--- src/rtl/seg_display_pkg.sv ---
// Shared constants and helpers for the seven-segment scan driver:
// active-low hex glyph table, blank pattern and slot-divider sizing.
package seg_display_pkg;

   localparam logic [6:0] SEG_OFF = 7'h7F;

   // Index is the nibble value; bit order is {g,f,e,d,c,b,a}, low = segment on.
   localparam logic [6:0] HEX_SEG [16] = '{
      7'h40, 7'h79, 7'h24, 7'h30, 7'h19, 7'h12, 7'h02, 7'h78,
      7'h00, 7'h10, 7'h08, 7'h03, 7'h46, 7'h21, 7'h06, 7'h0E
   };

   function automatic int calc_div(input int clk_hz, input int refresh_hz);
      return clk_hz / refresh_hz;
   endfunction

   function automatic int calc_slot_w(input int div);
      return (div > 1) ? $clog2(div) : 1;
   endfunction

endpackage

--- src/rtl/hex_to_seg7.sv ---
// Combinational nibble to active-low seven-segment pattern decoder.
module hex_to_seg7
   import seg_display_pkg::*;
(
   input  logic [3:0] nibble,
   output logic [6:0] seg
);

   assign seg = HEX_SEG[nibble];

endmodule

--- src/rtl/seg_display_scan.sv ---
// Multiplexed seven-segment scan driver with frame snapshot, per-digit enable,
// PWM dimming, ghost blanking and frame strobe. Optional: LEADING_ZERO_BLANK_EN.
module seg_display_scan
   import seg_display_pkg::*;
#(
   parameter int DIGITS     = 8,
   parameter int CLK_HZ     = 100_000_000,
   parameter int REFRESH_HZ = 1000,
   parameter int BLANK_CYC  = 16,
   parameter int BR_W       = 4
)(
   input  logic                  clk,
   input  logic                  reset,
   input  logic [4*DIGITS-1:0]   value,
   input  logic [DIGITS-1:0]     dp_value,
   input  logic [DIGITS-1:0]     digit_en,
   input  logic [BR_W-1:0]       brightness,
   output logic [6:0]            seg,
   output logic                  dp,
   output logic [DIGITS-1:0]     an,
   output logic                  frame_done
);

   localparam int DIV    = calc_div(CLK_HZ, REFRESH_HZ);
   localparam int SLOT_W = calc_slot_w(DIV);
   localparam int IDX_W  = (DIGITS > 1) ? $clog2(DIGITS) : 1;

   localparam logic [SLOT_W-1:0] SLOT_LAST = SLOT_W'(DIV - 1);
   localparam logic [SLOT_W-1:0] BLANK_END = SLOT_W'(BLANK_CYC);
   localparam logic [IDX_W-1:0]  IDX_LAST  = IDX_W'(DIGITS - 1);

   logic [SLOT_W-1:0]   slot_cnt;
   logic [IDX_W-1:0]    idx;
   logic [BR_W-1:0]     pwm_cnt;
   logic                slot_end;
   logic                frame_end;

   logic [4*DIGITS-1:0] sh_value;
   logic [DIGITS-1:0]   sh_dp;
   logic [DIGITS-1:0]   sh_en;
   logic [DIGITS-1:0]   snap_en;

   logic [3:0]          cur_nib;
   logic [6:0]          dec_seg;
   logic [DIGITS-1:0]   onehot;
   logic                br_full;
   logic                lit;

   assign slot_end  = (slot_cnt == SLOT_LAST);
   assign frame_end = slot_end && (idx == IDX_LAST);

   always_ff @(posedge clk or posedge reset) begin
      if (reset) begin
         slot_cnt <= '0;
         idx      <= '0;
         pwm_cnt  <= '0;
      end else begin
         pwm_cnt <= pwm_cnt + 1'b1;
         if (slot_end) begin
            slot_cnt <= '0;
            idx      <= frame_end ? '0 : idx + 1'b1;
         end else begin
            slot_cnt <= slot_cnt + 1'b1;
         end
      end
   end

`ifdef LEADING_ZERO_BLANK_EN
   logic leading;

   // Walk down from the top digit; digits above the first nonzero nibble go dark.
   always_comb begin
      snap_en = digit_en;
      leading = 1'b1;
      for (int i = DIGITS - 1; i > 0; i--) begin
         if (value[4*i +: 4] != 4'h0) leading = 1'b0;
         if (leading) snap_en[i] = 1'b0;
      end
   end
`else
   assign snap_en = digit_en;
`endif

   always_ff @(posedge clk or posedge reset) begin
      if (reset) begin
         sh_value <= '0;
         sh_dp    <= '0;
         sh_en    <= '0;
      end else if (frame_end) begin
         sh_value <= value;
         sh_dp    <= dp_value;
         sh_en    <= snap_en;
      end
   end

   assign cur_nib = sh_value[4*idx +: 4];

   hex_to_seg7 u_dec (
      .nibble (cur_nib),
      .seg    (dec_seg)
   );

   always_comb begin
      onehot      = '0;
      onehot[idx] = 1'b1;
   end

   // All-ones brightness must cover the pwm_cnt value that "<" would miss.
   assign br_full = &brightness;
   assign lit     = sh_en[idx] && (slot_cnt >= BLANK_END) &&
                    (br_full || (pwm_cnt < brightness));

   // Output register stage: pins follow counter/shadow state one cycle later.
   always_ff @(posedge clk or posedge reset) begin
      if (reset) begin
         an         <= '1;
         seg        <= SEG_OFF;
         dp         <= 1'b1;
         frame_done <= 1'b0;
      end else begin
         frame_done <= frame_end;
         if (lit) begin
            an  <= ~onehot;
            seg <= dec_seg;
            dp  <= ~sh_dp[idx];
         end else begin
            an  <= '1;
            seg <= SEG_OFF;
            dp  <= 1'b1;
         end
      end
   end

endmodule

--- config.mk ---
export PLATFORM = ihp-sg13g2
export DESIGN_NAME = seg_display_scan
export DESIGN_NICKNAME = d
export VERILOG_FILES = /design/src/rtl/seg_display_pkg.sv /design/src/rtl/hex_to_seg7.sv /design/src/rtl/seg_display_scan.sv
export SDC_FILE = /design/constraint.sdc
export NUM_CORES = 1
export LEC_CHECK = 0
export BUFFER_PORTS_ARGS = -buffer_cell sg13g2_buf_1
export CORE_AREA = 30 30 145 148
export CTS_CLUSTER_SIZE = 5
export DETAILED_ROUTE_END_ITERATION = 6
export DIE_AREA = 0 0 175 178
export PLACE_DENSITY = 0.84
export REMOVE_ABC_BUFFERS = 1
export SYNTH_ARGS = -nofsm -noshare
export SYNTH_HDL_FRONTEND = slang
export SYNTH_HIERARCHICAL = 1
export SYNTH_SLANG_ARGS = --single-unit
--- constraint.sdc ---
create_clock -name clk -period 6.59 [get_ports clk]
set_input_delay 1.318 -clock clk [delete_from_list [all_inputs] [get_ports clk]]
set_output_delay 1.318 -clock clk [all_outputs]
set_load 0.02 [all_outputs]
--- ihp-sg13g2_excerpts/config.mk ---
# From ihp-sg13g2/config.mk (excerpt)
# A value set with ?= is a default, which the design's own settings replace.
export DONT_USE_CELLS += \
sg13g2_lgcp_1 \
sg13g2_sighold \
sg13g2_slgcp_1 \
sg13g2_dfrbp_2
export MIN_ROUTING_LAYER    ?= Metal2
export MAX_ROUTING_LAYER    ?= Metal5
--- ihp-sg13g2_excerpts/tech.lef ---
# From ihp-sg13g2/lef/sg13g2_tech.lef (excerpt)
LAYER Metal1
  TYPE ROUTING ;
  DIRECTION HORIZONTAL ;
  PITCH 0.42 ;
  WIDTH 0.16 ;
END Metal1
LAYER Metal2
  TYPE ROUTING ;
  DIRECTION VERTICAL ;
  PITCH 0.48 ;
  WIDTH 0.20 ;
END Metal2
LAYER Metal3
  TYPE ROUTING ;
  DIRECTION HORIZONTAL ;
  PITCH 0.42 ;
  WIDTH 0.20 ;
END Metal3
LAYER Metal4
  TYPE ROUTING ;
  DIRECTION VERTICAL ;
  PITCH 0.48 ;
  WIDTH 0.20 ;
END Metal4
LAYER Metal5
  TYPE ROUTING ;
  DIRECTION HORIZONTAL ;
  PITCH 0.42 ;
  WIDTH 0.20 ;
END Metal5
# From ihp-sg13g2/lef/sg13g2_stdcell.lef (excerpt)
SITE CoreSite
  CLASS CORE ;
  SIZE 0.48 BY 3.78 ;
END CoreSite
--- ihp-sg13g2_excerpts/setRC.tcl ---
# From ihp-sg13g2/setRC.tcl (excerpt)
# kohm/um and pF/um, for estimates until the routed wires are extracted.
set_layer_rc -layer Metal2 -resistance 2.53519E-03 -capacitance 1.69121E-04
set_layer_rc -layer Metal3 -resistance 1.54329E-03 -capacitance 1.82832E-04
set_layer_rc -layer Metal4 -resistance 6.31424E-04 -capacitance 1.66454E-04
set_layer_rc -layer Metal5 -resistance 6.84051E-04 -capacitance 8.57431E-05
set_wire_rc -signal -resistance 2.07259E-03 -capacitance 1.73072E-04
set_wire_rc -clock -resistance 2.48603E-03 -capacitance 1.44812E-04
--- ihp-sg13g2_excerpts/cells.lib ---
/* An excerpt, not the whole library; the values are those that the flow read. Cells: for some kinds
   of gate, the type with the most total area after synthesis of run 1. It also covers part of the
   worst setup path after synthesis of run 1. Delay tables are given for some arcs of that path, cut
   to the rows and columns near its slews and loads. Of an arc's conditions, only those that set its
   delay on the path are kept. The other tables are samples, cut to their first index points.
   Everything else is left out. */
/* ihp-sg13g2/lib/sg13g2_stdcell_typ_1p20V_25C.lib */
library (sg13g2_stdcell_typ_1p20V_25C) {
  delay_model : table_lookup;
  capacitive_load_unit (1,pf);
  leakage_power_unit : "1pW";
  time_unit : "1ns";
  voltage_unit : "1V";
  input_threshold_pct_fall : 50;
  input_threshold_pct_rise : 50;
  nom_temperature : 25;
  nom_voltage : 1.2;
  output_threshold_pct_fall : 50;
  output_threshold_pct_rise : 50;
  slew_lower_threshold_pct_fall : 20;
  slew_lower_threshold_pct_rise : 20;
  slew_upper_threshold_pct_fall : 80;
  slew_upper_threshold_pct_rise : 80;
  operating_conditions (sg13g2_stdcell_typ_1p20V_25C) {
    process : 1;
    temperature : 25;
    voltage : 1.2;
  }
  power_lut_template (POWER_7x7ds1) {
    variable_1 : input_transition_time;
    variable_2 : total_output_net_capacitance;
  }
  lu_table_template (TIMING_DELAY_7x7ds1) {
    variable_1 : input_net_transition;
    variable_2 : total_output_net_capacitance;
  }
  power_lut_template (passive_POWER_7x1ds1) {
    variable_1 : input_transition_time;
  }
  cell (sg13g2_a221oi_1) {
    area : 14.5152;
    pin (Y) {
      direction : "output";
      function : "!((A1*A2)+(B1*B2)+C1)";
      max_capacitance : 0.3;
      timing () {
        related_pin : "B1";
        timing_sense : negative_unate;
        timing_type : combinational;
        when : "(A1 * !A2 * B2 * !C1)";
        cell_rise (TIMING_DELAY_7x7ds1) {
          index_1 ("0.0186, 0.0966");
          index_2 ("0.001, 0.0234, 0.039");
          values ( \
            "0.0954356, 0.296232, 0.433787", \
            "0.122105, 0.32595, 0.464102" \
          );
        }
      }
    }
    pin (A1) {
      direction : "input";
      capacitance : 0.00296655;
    }
    pin (A2) {
      direction : "input";
      capacitance : 0.00300247;
    }
    pin (B1) {
      direction : "input";
      capacitance : 0.00292453;
    }
    pin (B2) {
      direction : "input";
      capacitance : 0.00302059;
    }
    pin (C1) {
      direction : "input";
      capacitance : 0.0028559;
    }
  }
  cell (sg13g2_dfrbpq_1) {
    area : 48.9888;
    cell_leakage_power : 510.516;
    pin (Q) {
      direction : "output";
      function : "IQ";
      max_capacitance : 0.3;
    }
    pin (CLK) {
      direction : "input";
      capacitance : 0.00276968;
      internal_power () {
        rise_power (passive_POWER_7x1ds1) {
          index_1 ("0.0186, 0.0966");
          values ( \
            "0.0110468, 0.0106605" \
          );
        }
      }
    }
    pin (D) {
      direction : "input";
      capacitance : 0.00141962;
    }
    pin (RESET_B) {
      direction : "input";
      capacitance : 0.00508666;
    }
    ff (IQ,IQN) {
      clear : "RESET_B'";
      clocked_on : "CLK";
      next_state : "D";
    }
  }
  cell (sg13g2_mux2_1) {
    area : 18.144;
    cell_leakage_power : 246.339;
    pin (X) {
      direction : "output";
      function : "(!S*A0)+(S*A1)";
      max_capacitance : 0.3;
      internal_power () {
        related_pin : "S";
        rise_power (POWER_7x7ds1) {
          index_1 ("0.0186, 0.0966");
          index_2 ("0.001, 0.0234, 0.039");
          values ( \
            "0.00907677, 0.00945737, 0.00948487", \
            "0.00898543, 0.00934673, 0.00940513" \
          );
        }
      }
    }
    pin (A0) {
      direction : "input";
      capacitance : 0.00278055;
    }
    pin (A1) {
      direction : "input";
      capacitance : 0.00288461;
    }
    pin (S) {
      direction : "input";
      capacitance : 0.00505031;
    }
  }
  cell (sg13g2_nand2_1) {
    area : 7.2576;
    pin (Y) {
      direction : "output";
      function : "!(A*B)";
      max_capacitance : 0.3;
      timing () {
        related_pin : "A";
        timing_sense : negative_unate;
        timing_type : combinational;
        cell_fall (TIMING_DELAY_7x7ds1) {
          index_1 ("0.0186, 0.0966, 0.174");
          index_2 ("0.001, 0.0234");
          values ( \
            "0.0301493, 0.124142", \
            "0.0529312, 0.165599", \
            "0.0657727, 0.201198" \
          );
        }
      }
    }
    pin (A) {
      direction : "input";
      capacitance : 0.00288593;
    }
    pin (B) {
      direction : "input";
      capacitance : 0.00297812;
    }
  }
  cell (sg13g2_nor2b_1) {
    area : 9.072;
    pin (Y) {
      direction : "output";
      function : "!(A+!B_N)";
      max_capacitance : 0.3;
      timing () {
        related_pin : "B_N";
        timing_sense : positive_unate;
        timing_type : combinational;
        cell_rise (TIMING_DELAY_7x7ds1) {
          index_1 ("0.0186, 0.0966, 0.174");
          index_2 ("0.001, 0.0234");
          values ( \
            "0.0718906, 0.203199", \
            "0.105429, 0.236985", \
            "0.126989, 0.258726" \
          );
        }
      }
    }
    pin (A) {
      direction : "input";
      capacitance : 0.00292348;
    }
    pin (B_N) {
      direction : "input";
      capacitance : 0.00226593;
    }
  }
  cell (sg13g2_nor4_1) {
    area : 10.8864;
    pin (Y) {
      direction : "output";
      function : "!(A+B+C+D)";
      max_capacitance : 0.3;
      timing () {
        related_pin : "C";
        timing_sense : negative_unate;
        timing_type : combinational;
        cell_rise (TIMING_DELAY_7x7ds1) {
          index_1 ("0.0186, 0.0966, 0.174");
          index_2 ("0.001, 0.0234, 0.039");
          values ( \
            "0.0976314, 0.364548, 0.54786", \
            "0.121566, 0.390387, 0.574334", \
            "0.138547, 0.414868, 0.598958" \
          );
        }
      }
    }
    pin (A) {
      direction : "input";
      capacitance : 0.00298675;
    }
    pin (B) {
      direction : "input";
      capacitance : 0.003003;
    }
    pin (C) {
      direction : "input";
      capacitance : 0.00297233;
    }
    pin (D) {
      direction : "input";
      capacitance : 0.00283259;
    }
  }
  cell (sg13g2_o21ai_1) {
    area : 9.072;
    pin (Y) {
      direction : "output";
      function : "!((A1+A2)*B1)";
      max_capacitance : 0.3;
      timing () {
        related_pin : "A2";
        timing_sense : negative_unate;
        timing_type : combinational;
        cell_fall (TIMING_DELAY_7x7ds1) {
          index_1 ("0.0186, 0.0966");
          index_2 ("0.001, 0.0234");
          values ( \
            "0.0393224, 0.133673", \
            "0.0625656, 0.168741" \
          );
        }
      }
    }
    pin (A1) {
      direction : "input";
      capacitance : 0.00337155;
    }
    pin (A2) {
      direction : "input";
      capacitance : 0.0033406;
    }
    pin (B1) {
      direction : "input";
      capacitance : 0.00320963;
    }
  }
  cell (sg13g2_xnor2_1) {
    area : 14.5152;
    cell_leakage_power : 194.767;
    pin (Y) {
      direction : "output";
      function : "!(A^B)";
      max_capacitance : 0.3;
    }
    pin (A) {
      direction : "input";
      capacitance : 0.00562179;
    }
    pin (B) {
      direction : "input";
      capacitance : 0.00508831;
    }
  }
}
## Cells and area after synthesis of run 1, for the excerpt's cell types

Cells by type:

| library cell | count | area (µm²) |
|---|---|---|
| dfrbpq_1 | 89 | 4360.0 |
| mux2_1 | 57 | 1034.2 |
| xnor2_1 | 13 | 188.7 |
| nand2_1 | 17 | 123.4 |
| nor2b_1 | 9 | 81.6 |
| o21ai_1 | 8 | 72.6 |
| a221oi_1 | 3 | 43.5 |
| nor4_1 | 3 | 32.7 |
| other types (24) | 147 | 1725.3 |
| all cells | 346 | 7662.0 |

## Worst setup path after synthesis of run 1, arc by arc

OpenSTA, ideal clock, no wires.

| start of the path | value |
|---|---|
| path kind | input-to-reg |
| arrival at the input port | 1.3180 ns |

Arc by arc:

| library cell | pins | edge in and out | slew at the input (ns) | fanout | load (pF) | arc delay (ns) |
|---|---|---|---|---|---|---|
| nor2b_1 | B_N->Y | rise->rise | 0.0000 | 2 | 0.0065 | 0.0960 |
| o21ai_1 | A2->Y | rise->fall | 0.0756 | 1 | 0.0029 | 0.0652 |
| a221oi_1 | B1->Y | fall->rise | 0.0358 | 2 | 0.0058 | 0.1449 |
| nand2_1 | A->Y | rise->fall | 0.1434 | 7 | 0.0209 | 0.1730 |
| nor4_1 | C->Y | fall->rise | 0.1437 | 1 | 0.0014 | 0.1369 |

| end of the path | value |
|---|---|
| arrival | 1.9340 ns |
| data required time | 6.4483 ns |
| setup slack | 4.5144 ns |

==> results.sh, run 1 <==
export IMPL_status="complete, but fails checks"
export IMPL_violations="fanout limit"
export IMPL_clkSinkCount=89
export IMPL_internal_power_uw=919.3
export IMPL_power_density_nw_per_um2=124.3
export IMPL_insertedDiodeCount=0
export IMPL_maxCapViolations=0
export IMPL_yosysSeqAreaShare=0.5690
export IMPL_detail_route_antenna_nets=0
export IMPL_swShare=0.1320
export IMPL_cts_tree="done"
export IMPL_synth_cells=346
export IMPL_netlist_area_um2=7662
export IMPL_critPathRequiredTime_ps=6750
export IMPL_combPwrFrac=0.016
export IMPL_postCtsSetupBuffers=0
export IMPL_io_buffers=70
export IMPL_critical_path_class="in2async"
export IMPL_drt_pass1_iterations=4
export IMPL_final_max_slew_viol_count=0
export IMPL_grt_pass1_wl_um=19570
export IMPL_ys_ff_latch=89
export IMPL_dr_first_iter_drc_count=101
export IMPL_route_metal4_wl_um=189
export IMPL_pin_count=71
export IMPL_clock_skew_ps=3.679
export IMPL_crit_chain="buf_1 -> inv_1 -> buf_1 -> buf_1 -> buf_1 -> buf_1"
export IMPL_critPathCaptureType="async pin"
export IMPL_wl_um=12570
export IMPL_final_util=0.6340
export IMPL_use_metal4=0.0004343
export IMPL_wl_per_cell_um=27.51
export IMPL_drc_errors=0
export IMPL_use_metal2=0.1410
export IMPL_yosys_warnings=4
export IMPL_path_buf_inv=6
export IMPL_cts_path_max_buffers=2
export IMPL_die_width_um=175
export IMPL_grt_antenna_before_repair=0
export IMPL_gp_congestion=0.5394
export IMPL_drive_gt1_frac=0.04595
export IMPL_switching_power_uw=139.9
export IMPL_grt_overflow_total=0
export IMPL_clock_root_buffer="buf_4"
export IMPL_path_max_fanout=8
export IMPL_worst_pin_slew_ps=300.1
export IMPL_grt_pass1_vias=2909
export IMPL_power_frac_clock=0.298
export IMPL_maxSlewHeadroom=0.8803
export IMPL_avgViaCountPerCell=5.978
export IMPL_grtUsagemetal3=0.08936
export IMPL_synthToLayoutAreaGrowth_pct=11.22
export IMPL_crit_path_start_kind="primary input"
export IMPL_clkLatencyLatePin_ps=330
export IMPL_rsz0062_at_grt="no"
export IMPL_synth_area_top_cells="dfrbpq_1 57%, mux2_1 13%, mux4_1 4.0%, xnor2_1 2.5%, nor2_1 2.2%"
export IMPL_slowest_stage="buf_1"
export IMPL_synth_ff_type="dfrbpq_1"
export IMPL_peakVddDrop_v=0.001178
export IMPL_path_clk_slew_ps=30
export IMPL_cts_made_buffers=17
export IMPL_die_area_um2=31150
export IMPL_synth_cell_types=32
export IMPL_syn_avg_cell_area_um2=22.15
export IMPL_grt_busiest_layer="Metal2"
export IMPL_yosysTopAreaCell="dfrbpq_1"
export IMPL_core_um2=13440
export IMPL_fin_crit_ps=2321
export IMPL_synth_most_common_cell="dfrbpq_1"
export IMPL_arrival_ps=2480
export IMPL_min_path_type="reg2reg"
export IMPL_drv_fanout=1
export IMPL_cts_hold_buf=0
export IMPL_wirelength_metal2_um=6690
export IMPL_synth_top_area_share=0.5690
export IMPL_fmax_mhz=430.9
export IMPL_via_count=2732
export IMPL_grtUsageTotal=0.05616
export IMPL_tns_ps=0
export IMPL_tap_cells=0
export IMPL_seqPwrFrac=0.686
export IMPL_grt_max_degree=17
export IMPL_htreeDepth=4
export IMPL_fin_crit_sh=0.3522
export IMPL_path_delay_family="buffers and inverters"
export IMPL_dp_hpwl_um=10330
export IMPL_placement_rows=31
export IMPL_initial_core_util=0.5700
export IMPL_cts_resized=0
export IMPL_crit_top_cell="buf_1"
export IMPL_p_leak_uw=0.3540
export IMPL_die_y_um=178
export IMPL_nets=506
export IMPL_hold_viol_final=0
export IMPL_ys_top_cells_by_count="89 x dfrbpq_1, 57 x mux2_1, 28 x inv_1"
export IMPL_setup_viol=0
export IMPL_wl_metal3_um=5691
export IMPL_max_stage_delay_ps=250
state kept, by name (all words and copies together), names as in the netlist:
| register | flops |
|---|---|
| slot_cnt | 17 |
| an | 8 |
| sh_value | 32 |
| idx | 3 |
| pwm_cnt | 4 |
| frame_done | 1 |
| sh_en | 8 |
| seg | 7 |
| dp | 1 |
| sh_dp | 8 |
metal layers:
metal	up-vias	share of wire
Metal5	-	0
Metal4	0	0.015
Metal3	43	0.45
Metal2	1207	0.53
Metal1	1482	-
final timing paths:
kind,from,end,slack (ps),cells after the start
max in group clk,brightness[3],an[2]$_DFF_PP1_,4540,6
worst max register to register,slot_cnt[11]$_DFF_PP0_,sh_en[7]$_DFFE_PP0P_,4670,7
worst min-delay path,idx[2]$_DFFE_PP0P_,an[3]$_DFF_PP1_,250,1
min in group asynchronous,reset,slot_cnt[5]$_DFF_PP0_,1330,2
worst min register to register,idx[2]$_DFFE_PP0P_,an[3]$_DFF_PP1_,250,1
worst max-delay path,reset,sh_value[13]$_DFFE_PP0P_,4270,6
worst register-to-register path: cells and delay by family, from the launching register on:
| kind | cells | stage delay [ps] |
|---|---|---|
| simple gates | 4 | 900 |
| buf+inv | 2 | 480 |
| flops | 1 | 220 |
| mux | 1 | 210 |
power groups by stage:
stage	clock [uW]	combinational, uW	sequential (uW)
2_1_floorplan	0	6.18	736
3_3_place_gp	0	16.4	734
3_5_place_dp	0	17.3	734
4_1_cts	321	17.3	727
5_1_grt	340	19.2	726
6_report	316	17.1	727
layout by cell type, fill, tap and decap left out, drive strengths merged, types with 9 or more instances in the layout:
cell type / netlist / layout
buf: 17 / 121
dfrbpq: 89 / 89
mux2: 57 / 57
inv: 28 / 35
nor2: 23 / 23
nand2: 17 / 17
nand3: 13 / 13
xnor2: 13 / 13
nor2b: 11 / 11
a21oi: 9 / 9
nor3: 9 / 9
per-stage QoR:
stage | area, um^2 | total power, uW | setup WS [ps] | hold WS (ps) | instances
floorplan | 7337 | 742.6 | 3526 | 259.0 | 329
global placement | 8092 | 750.8 | 3969 | 236.3 | 433
detailed placement | 8092 | 751.7 | 3913 | 240.1 | 433
CTS | 8522 | 1065 | 4261 | 248.8 | 457
global route | 8522 | 1085 | 4192 | 264.1 | 457
finish | 8522 | 1060 | 4269 | 247.7 | 457
kinds of logic (layout without fill, tap and decap cells):
logic type / Yosys count / in the layout / share of synthesized area
xor gates and xnor gates: 21 / 21 / 0.03978
buffers and inverters: 45 / 156 / 0.06228
DFF: 89 / 89 / 0.5690
and+or+nand+nor: 100 / 100 / 0.1196
AOI/OAI and AO/OA: 26 / 26 / 0.03455
muxes: 65 / 65 / 0.1748
area by class of cell:
cell class / count / area [um^2]
Clock inverter: 7 / 38.10
Timing Repair Buffer: 104 / 754.8
Sequential cell: 89 / 4360
Fill cell: 633 / 4921
Multi-Input combinational cell: 212 / 2825
Inverter: 28 / 152.4
Clock buffer: 17 / 391.9
Note: power is estimated with default switching activity, not from simulation.
==> inputs of run 2 (changes only) <==
--- a/config.mk
+++ b/config.mk
@@ -5,12 +5,13 @@
 export SDC_FILE = /design/constraint.sdc
 export NUM_CORES = 1
 export LEC_CHECK = 0
+export ABC_AREA = 1
 export BUFFER_PORTS_ARGS = -buffer_cell sg13g2_buf_1
-export CORE_AREA = 30 30 145 148
+export CORE_AREA = 30 30 147 150
 export CTS_CLUSTER_SIZE = 5
 export DETAILED_ROUTE_END_ITERATION = 6
-export DIE_AREA = 0 0 175 178
-export PLACE_DENSITY = 0.84
+export DIE_AREA = 0 0 177 180
+export PLACE_DENSITY = 0.8
 export REMOVE_ABC_BUFFERS = 1
 export SYNTH_ARGS = -nofsm -noshare
 export SYNTH_HDL_FRONTEND = slang
==> constraint.sdc (replaced) <==
create_clock -name clk -period 2.4 [get_ports clk]
set_input_delay 0.48 -clock clk [delete_from_list [all_inputs] [get_ports clk]]
set_output_delay 0.48 -clock clk [all_outputs]
set_load 0.02 [all_outputs]
==> run 2 against run 1 <==
Net effect:
- the flow still finishes with violations (fanout limit)
- clock power increased to 2.7 times the previous value
- global-route usage grew 0.33 points
- cell area down 0.36%
- synthesized cell count rose by 21%
- flip-flop and latch count did not move
- critical path depth up 6
- critical endpoint is now sh_value[9]$_DFFE_PP0P_
- register-to-register slack worse by 4200 ps
- cell count increased by 16%
- clock skew increased by 0.61 ps
- total power grew to 2.8 times the previous value
- critical path type is now reg2reg
- routed wire length grew 9.2%
- core utilization shrank 1.3 points
- largest cell class unchanged
==> results.sh, run 2 <==
export IMPL_status="complete, but fails checks"
export IMPL_violations="fanout limit"
export IMPL_dp_hpwl_um=11200
export IMPL_netlist_area_um2=7457
export IMPL_crit_chain="nand2_2 -> nor3_2 -> nand2_1 -> nor4_2 -> inv_1 -> nor2_1 -> nand2_2 -> nor2_2 -> buf_1 -> buf_1 -> nand2_1 -> o21ai_1"
export IMPL_tap_cells=0
export IMPL_largest_reg_flops=32
export IMPL_grtUsageTotal=0.05951
export IMPL_clock_root_buffer="buf_4"
export IMPL_min_path_cells=1
export IMPL_clkSinkCount=89
export IMPL_nets=581
export IMPL_initial_core_util=0.5456
export IMPL_clock_skew_ps=4.288
export IMPL_drive_gt1_frac=0.06579
export IMPL_crit_path_start_kind="flip-flop"
export IMPL_holdWs_ps=290.6
export IMPL_maxCapViolations=0
export IMPL_gp_congestion=0.5006
export IMPL_die_width_um=177
export IMPL_insertedDiodeCount=0
export IMPL_wl_metal3_um=6043
export IMPL_reg2reg_depth=12
export IMPL_tns_ps=0
export IMPL_via_count=3104
export IMPL_final_common_cell="buf_1"
export IMPL_maxSlewHeadroom=0.8337
export IMPL_drv_fanout=1
export IMPL_synthToLayoutAreaGrowth_pct=13.87
export IMPL_top_regs="sh_value x32, slot_cnt x17"
export IMPL_clkLatencyLatePin_ps=340
export IMPL_detail_route_antenna_nets=0
export IMPL_regToRegSetupSlack_ps=510
export IMPL_cts_hold_buf=0
export IMPL_final_max_slew_viol_count=0
export IMPL_cts_resized=0
export IMPL_wirelength_metal2_um=7310
export IMPL_yosysSeqAreaShare=0.5847
export IMPL_grt_antenna_before_repair=0
export IMPL_ys_top_cells_by_count="89 x dfrbpq_1, 68 x inv_1, 54 x nand2_1"
export IMPL_rsz0062_at_grt="no"
export IMPL_grt_pass1_wl_um=21450
export IMPL_grt_max_degree=17
export IMPL_critical_path_class="reg2reg"
export IMPL_postLayoutCellArea_um2=8491
export IMPL_yosys_warnings=4
export IMPL_postCtsSetupBuffers=0
export IMPL_synth_most_common_cell="dfrbpq_1"
export IMPL_critPathRequiredTime_ps=2600
export IMPL_path_max_fanout=8
export IMPL_synth_cells=418
export IMPL_io_buffers=70
export IMPL_wl_um=13730
export IMPL_placement_rows=31
export IMPL_worst_pin_slew_ps=417.0
export IMPL_drc_errors=0
export IMPL_die_area_um2=31860
export IMPL_final_util=0.6213
export IMPL_route_metal4_wl_um=376
export IMPL_reg2reg_from="slot_cnt[0]$_DFF_PP0_"
export IMPL_synth_top_area_share=0.5847
export IMPL_r2r_end="sh_value[9]$_DFFE_PP0P_"
export IMPL_dpl_cell_area_um2=8061
export IMPL_wl_per_cell_um=25.81
export IMPL_peakVddDrop_v=0.006711
export IMPL_grt_pass1_vias=3240
export IMPL_htreeDepth=4
export IMPL_fmax_mhz=528.0
export IMPL_fin_crit_sh=0.7892
export IMPL_final_cell_mix="100 x buf_1, 89 x dfrbpq_1, 75 x inv_1, 54 x nand2_1"
export IMPL_cts_path_max_buffers=2
export IMPL_power_density_nw_per_um2=348.2
export IMPL_core_um2=13670
export IMPL_p_leak_uw=0.3715
export IMPL_synth_cell_types=28
export IMPL_fin_crit_ps=1894
export IMPL_ys_ff_latch=89
export IMPL_setup_viol=0
export IMPL_max_stage_delay_ps=210
export IMPL_path_clk_slew_ps=40
export IMPL_cts_made_buffers=17
export IMPL_largest_register="sh_value"
export IMPL_die_y_um=180
export IMPL_avgViaCountPerCell=5.835
export IMPL_min_path_type="reg2reg"
export IMPL_grt_overflow_total=0
export IMPL_min_delay_start="slot_cnt[1]$_DFF_PP0_"
export IMPL_drt_pass1_iterations=4
export IMPL_synth_ff_type="dfrbpq_1"
export IMPL_slowest_stage="dfrbpq_1"
export IMPL_arrival_ps=2100
export IMPL_critPathCaptureType="flip-flop"
export IMPL_pin_count=71
export IMPL_yosysTopAreaCell="dfrbpq_1"
export IMPL_syn_avg_cell_area_um2=17.84
export IMPL_whs_endpoint="slot_cnt[1]$_DFF_PP0_"
export IMPL_total_power_uw=2957
export IMPL_dr_first_iter_drc_count=187
export IMPL_synth_area_top_cells="dfrbpq_1 58%, mux2_1 8.5%, nand2_1 5.3%, inv_1 5.0%, o21ai_1 3.9%"
export IMPL_hold_viol_final=0
export IMPL_cts_tree="done"
==> run 2: changes by cell type in the layout (fill, tap and decap cells not counted), moves of 5 or more <==
cell / previous run / this run
a21oi_1: 9 / 18
nor2_1: 23 / 35
mux2_1: 57 / 35
o21ai_1: 8 / 32
xor2_1: 8 / 3
nand2_1: 17 / 54
nand3_1: 13 / 8
nand2_2: 0 / 5
and2_1: 6 / 1
nand4_1: 2 / 8
mux4_1: 8 / 0
inv_1: 35 / 75
==> run 2: layout make-up <==
| type | instances | area (um^2) |
|---|---|---|
| inverters | 71 | 395.5 |
| flip-flops and latches | 89 | 4360 |
| fillers | 694 | 5176 |
| multi-input cells | 248 | 2580 |
| clock buffers | 17 | 391.9 |
| clock inverters | 7 | 38.10 |
| repair buffers | 100 | 725.8 |
==> run 2: worst max-delay path by stage <==
stage               depth (start not counted)  slack, ps                  start                       end
floorplan                                   1        170                  reset           an[0]$_DFF_PP1_
global placement                           12        640  slot_cnt[0]$_DFF_PP0_  sh_value[27]$_DFFE_PP0P_
detailed placement                         12        550  slot_cnt[0]$_DFF_PP0_   sh_value[9]$_DFFE_PP0P_
CTS                                        12        520  slot_cnt[0]$_DFF_PP0_   sh_value[9]$_DFFE_PP0P_
global route                               12        290  slot_cnt[0]$_DFF_PP0_   sh_value[9]$_DFFE_PP0P_
finish                                     12        510  slot_cnt[0]$_DFF_PP0_   sh_value[9]$_DFFE_PP0P_
==> run 2: power breakdown <==
group / total (uW) / switching, uW / internal, uW
clock network: 866 / 355 / 511
registers: 1990 / 11.0 / 1980
logic: 102 / 58.2 / 43.3
total: 2960 / 424 / 2530
==> run 2: routing by layer <==
layer / track usage / up-vias / part of all wire
Metal5: 0 / - / 0
Metal4: 0 / 0 / 0.027
Metal3: 0.09337 / 74 / 0.44
Metal2: 0.1500 / 1383 / 0.53
Metal1: - / 1647 / -
==> run 2: logic make-up (layout without fill, tap and decap cells) <==
group / Yosys count / in the layout / share of synthesized area
xor+xnor: 12 / 12 / 0.02336
simple gates: 141 / 141 / 0.1611
mux: 35 / 35 / 0.08516
buf+inv: 81 / 195 / 0.06935
flops: 89 / 89 / 0.5847
compound gates: 60 / 60 / 0.07636
==> run 2: critical path, delay by kind of cell, from the launching register on <==
family | cells | cell delay, ps
AND/OR/NAND/NOR | 8 | 1010
AO/OA/AOI/OAI | 1 | 50
flip-flops | 1 | 210
buffers and inverters | 3 | 500
==> run 2: through the flow <==
stage,setup WS (ps),cells
2_1_floorplan,174.0,408
3_3_place_gp,642.6,508
3_5_place_dp,551.0,508
4_1_cts,522.9,532
5_1_grt,292.2,532
6_report,505.9,532
==> inputs of run 3 (changes only) <==
==> constraint.sdc (replaced) <==
create_clock -name clk -period 1.9 [get_ports clk]
set_input_delay 0.38 -clock clk [delete_from_list [all_inputs] [get_ports clk]]
set_output_delay 0.38 -clock clk [all_outputs]
set_load 0.02 [all_outputs]
==> run 3 against run 2 <==
Net effect:
- the run still ends with fanout limit unresolved
- clock power up 27%
- cell area grew 0.83%
- non-clock buffer count rose by 8
- cell count grew 1.5%
- clock skew about the same
- register-to-register slack worse by 340 ps
- first-iteration DRC count shrank 24%
- maximum frequency increased by 9.3%
- sequential share of layout area shrank 0.42 points
- core utilization increased by 0.52 points
- flip-flop and latch count unchanged
- critical path type unchanged
- highest routed layer unchanged
==> results.sh, run 3 (synthesis gave the netlist of run 2 again) <==
export IMPL_setup_viol=0
export IMPL_cts_tree="done"
export IMPL_power_frac_clock=0.295
export IMPL_core_um2=13670
export IMPL_dpl_cell_area_um2=8098
export IMPL_grt_pass1_wl_um=20980
export IMPL_p_leak_uw=0.3727
export IMPL_die_area_um2=31860
export IMPL_final_max_slew_viol_count=0
export IMPL_multi_input_area_um2=2584
export IMPL_largest_reg_flops=32
export IMPL_grt_max_degree=17
export IMPL_initial_core_util=0.5456
export IMPL_htreeDepth=4
export IMPL_crit_path_start_kind="flip-flop"
export IMPL_path_clk_slew_ps=40
export IMPL_violations="fanout limit"
export IMPL_final_cell_mix="106 x buf_1, 89 x dfrbpq_1, 75 x inv_1, 53 x nand2_1"
export IMPL_swShare=0.1457
export IMPL_tap_cells=0
export IMPL_top_regs="sh_value x32, slot_cnt x17"
export IMPL_die_y_um=180
export IMPL_placement_rows=31
export IMPL_dp_hpwl_um=10950
export IMPL_drv_fanout=1
export IMPL_cts_hold_buf=0
export IMPL_clock_root_buffer="buf_4"
export IMPL_setup_slack_ps=167.7
export IMPL_cts_made_buffers=17
export IMPL_internal_power_uw=3200
export IMPL_maxSlewHeadroom=0.8618
export IMPL_insertedDiodeCount=0
export IMPL_grt_overflow_total=0
export IMPL_grt_pass1_vias=3194
export IMPL_wl_per_cell_um=25.21
export IMPL_postLayoutCellArea_um2=8562
export IMPL_min_path_type="in2reg"
export IMPL_critical_path_class="reg2reg"
export IMPL_nFillCells=665
export IMPL_grt_antenna_before_repair=0
export IMPL_power_density_nw_per_um2=437.5
export IMPL_holdWs_ps=203.9
export IMPL_total_power_uw=3746
export IMPL_grtUsageTotal=0.05857
export IMPL_pin_count=71
export IMPL_regToRegSetupSlack_ps=170
export IMPL_maxCapViolations=0
export IMPL_status="complete, but fails checks"
export IMPL_largest_register="sh_value"
export IMPL_clkLatencyLatePin_ps=340
export IMPL_nets=589
export IMPL_drive_gt1_frac=0.07037
export IMPL_seqCellArea_um2=4360
export IMPL_synthToLayoutAreaGrowth_pct=14.82
export IMPL_dr_first_iter_drc_count=143
export IMPL_via_count=3069
export IMPL_wl_um=13610
export IMPL_peakVddDrop_v=0.007448
export IMPL_clkSinkCount=89
export IMPL_critPathRequiredTime_ps=2120
export IMPL_critPathCaptureType="flip-flop"
export IMPL_fin_crit_sh=0.9117
export IMPL_path_max_fanout=8
export IMPL_worst_pin_slew_ps=346.5
export IMPL_clock_skew_ps=4.399
export IMPL_drt_pass1_iterations=4
export IMPL_gp_congestion=0.5010
export IMPL_die_width_um=177
export IMPL_post_place_ws_ps=117.9
export IMPL_switching_power_uw=545.7
export IMPL_drc_errors=0
export IMPL_fmax_mhz=577.3
export IMPL_cts_path_max_buffers=2
export IMPL_avgViaCountPerCell=5.683
export IMPL_combPwrFrac=0.035
export IMPL_fin_crit_ps=1732
export IMPL_detail_route_antenna_nets=0
export IMPL_seqPwrFrac=0.670
export IMPL_io_buffers=70
export IMPL_rsz0062_at_grt="yes"
export IMPL_final_util=0.6264
export IMPL_arrival_ps=1950
export IMPL_final_common_cell="buf_1"
export IMPL_hold_viol_final=0
run 3: changes by cell type in the layout (fill, tap and decap cells not counted), sizes merged:
cell,delta
buf,+8
run 3: cell type report:
class                   count  share of cell area
inverters                  71             0.04620
clock buffers              17             0.04577
flip-flops and latches     89              0.5092
repair buffers            108             0.09260
clock inverters             7            0.004450
multi-input cells         248              0.3018
run 3: per-stage QoR:
step | TNS, ps | instances
finish | 0 | 540
CTS | 0 | 537
detailed placement | 0 | 513
global route | -99.57 | 540
floorplan | -20110 | 408
global placement | 0 | 513
run 3: path summary, 6_finish.rpt:
kind / from / end / depth (start not counted)
setup reg to reg: slot_cnt[0]$_DFF_PP0_ / sh_en[5]$_DFFE_PP0P_ / 11
min in group asynchronous: reset / an[6]$_DFF_PP1_ / 3
hold reg to reg: slot_cnt[1]$_DFF_PP0_ / slot_cnt[1]$_DFF_PP0_ / 1
hold / removal: dp_value[2] / sh_dp[2]$_DFFE_PP0P_ / 3
max in group asynchronous: reset / sh_value[14]$_DFFE_PP0P_ / 4
setup / recovery: slot_cnt[0]$_DFF_PP0_ / sh_en[5]$_DFFE_PP0P_ / 11
run 3: what timing repair did:
action	in CTS	in global routing
setup buffers	0	3
gates resized for setup	0	2
setup endpoints to repair	0	13
run 3: power groups by stage:
stage	logic (uW)	registers, uW	clock network [uW]
2_1_floorplan	72.1	2540	0
3_3_place_gp	126	2530	0
3_5_place_dp	130	2540	0
4_1_cts	131	2510	1130
5_1_grt	147	2510	1180
6_report	131	2510	1100
run 3: critical path, stage by stage (launching register included):
cell,delay [ps]
dfrbpq_1,210
nand2_2,80
nor3_2,170
nand2_2,110
nor4_2,200
inv_1,130
nor2_1,140
nand2_2,90
nor2_2,140
buf_1,180
buf_1,110
o21ai_1,60
run 3: routing by layer:
metal | routed length (um) | up-vias | global-route usage
Metal2 | 7180 | 1320 | 0.1465
Metal4 | 456 | 0 | 0.002720
Metal1 | - | 1668 | -
Metal5 | 0 | - | 0
Metal3 | 5975 | 81 | 0.09064
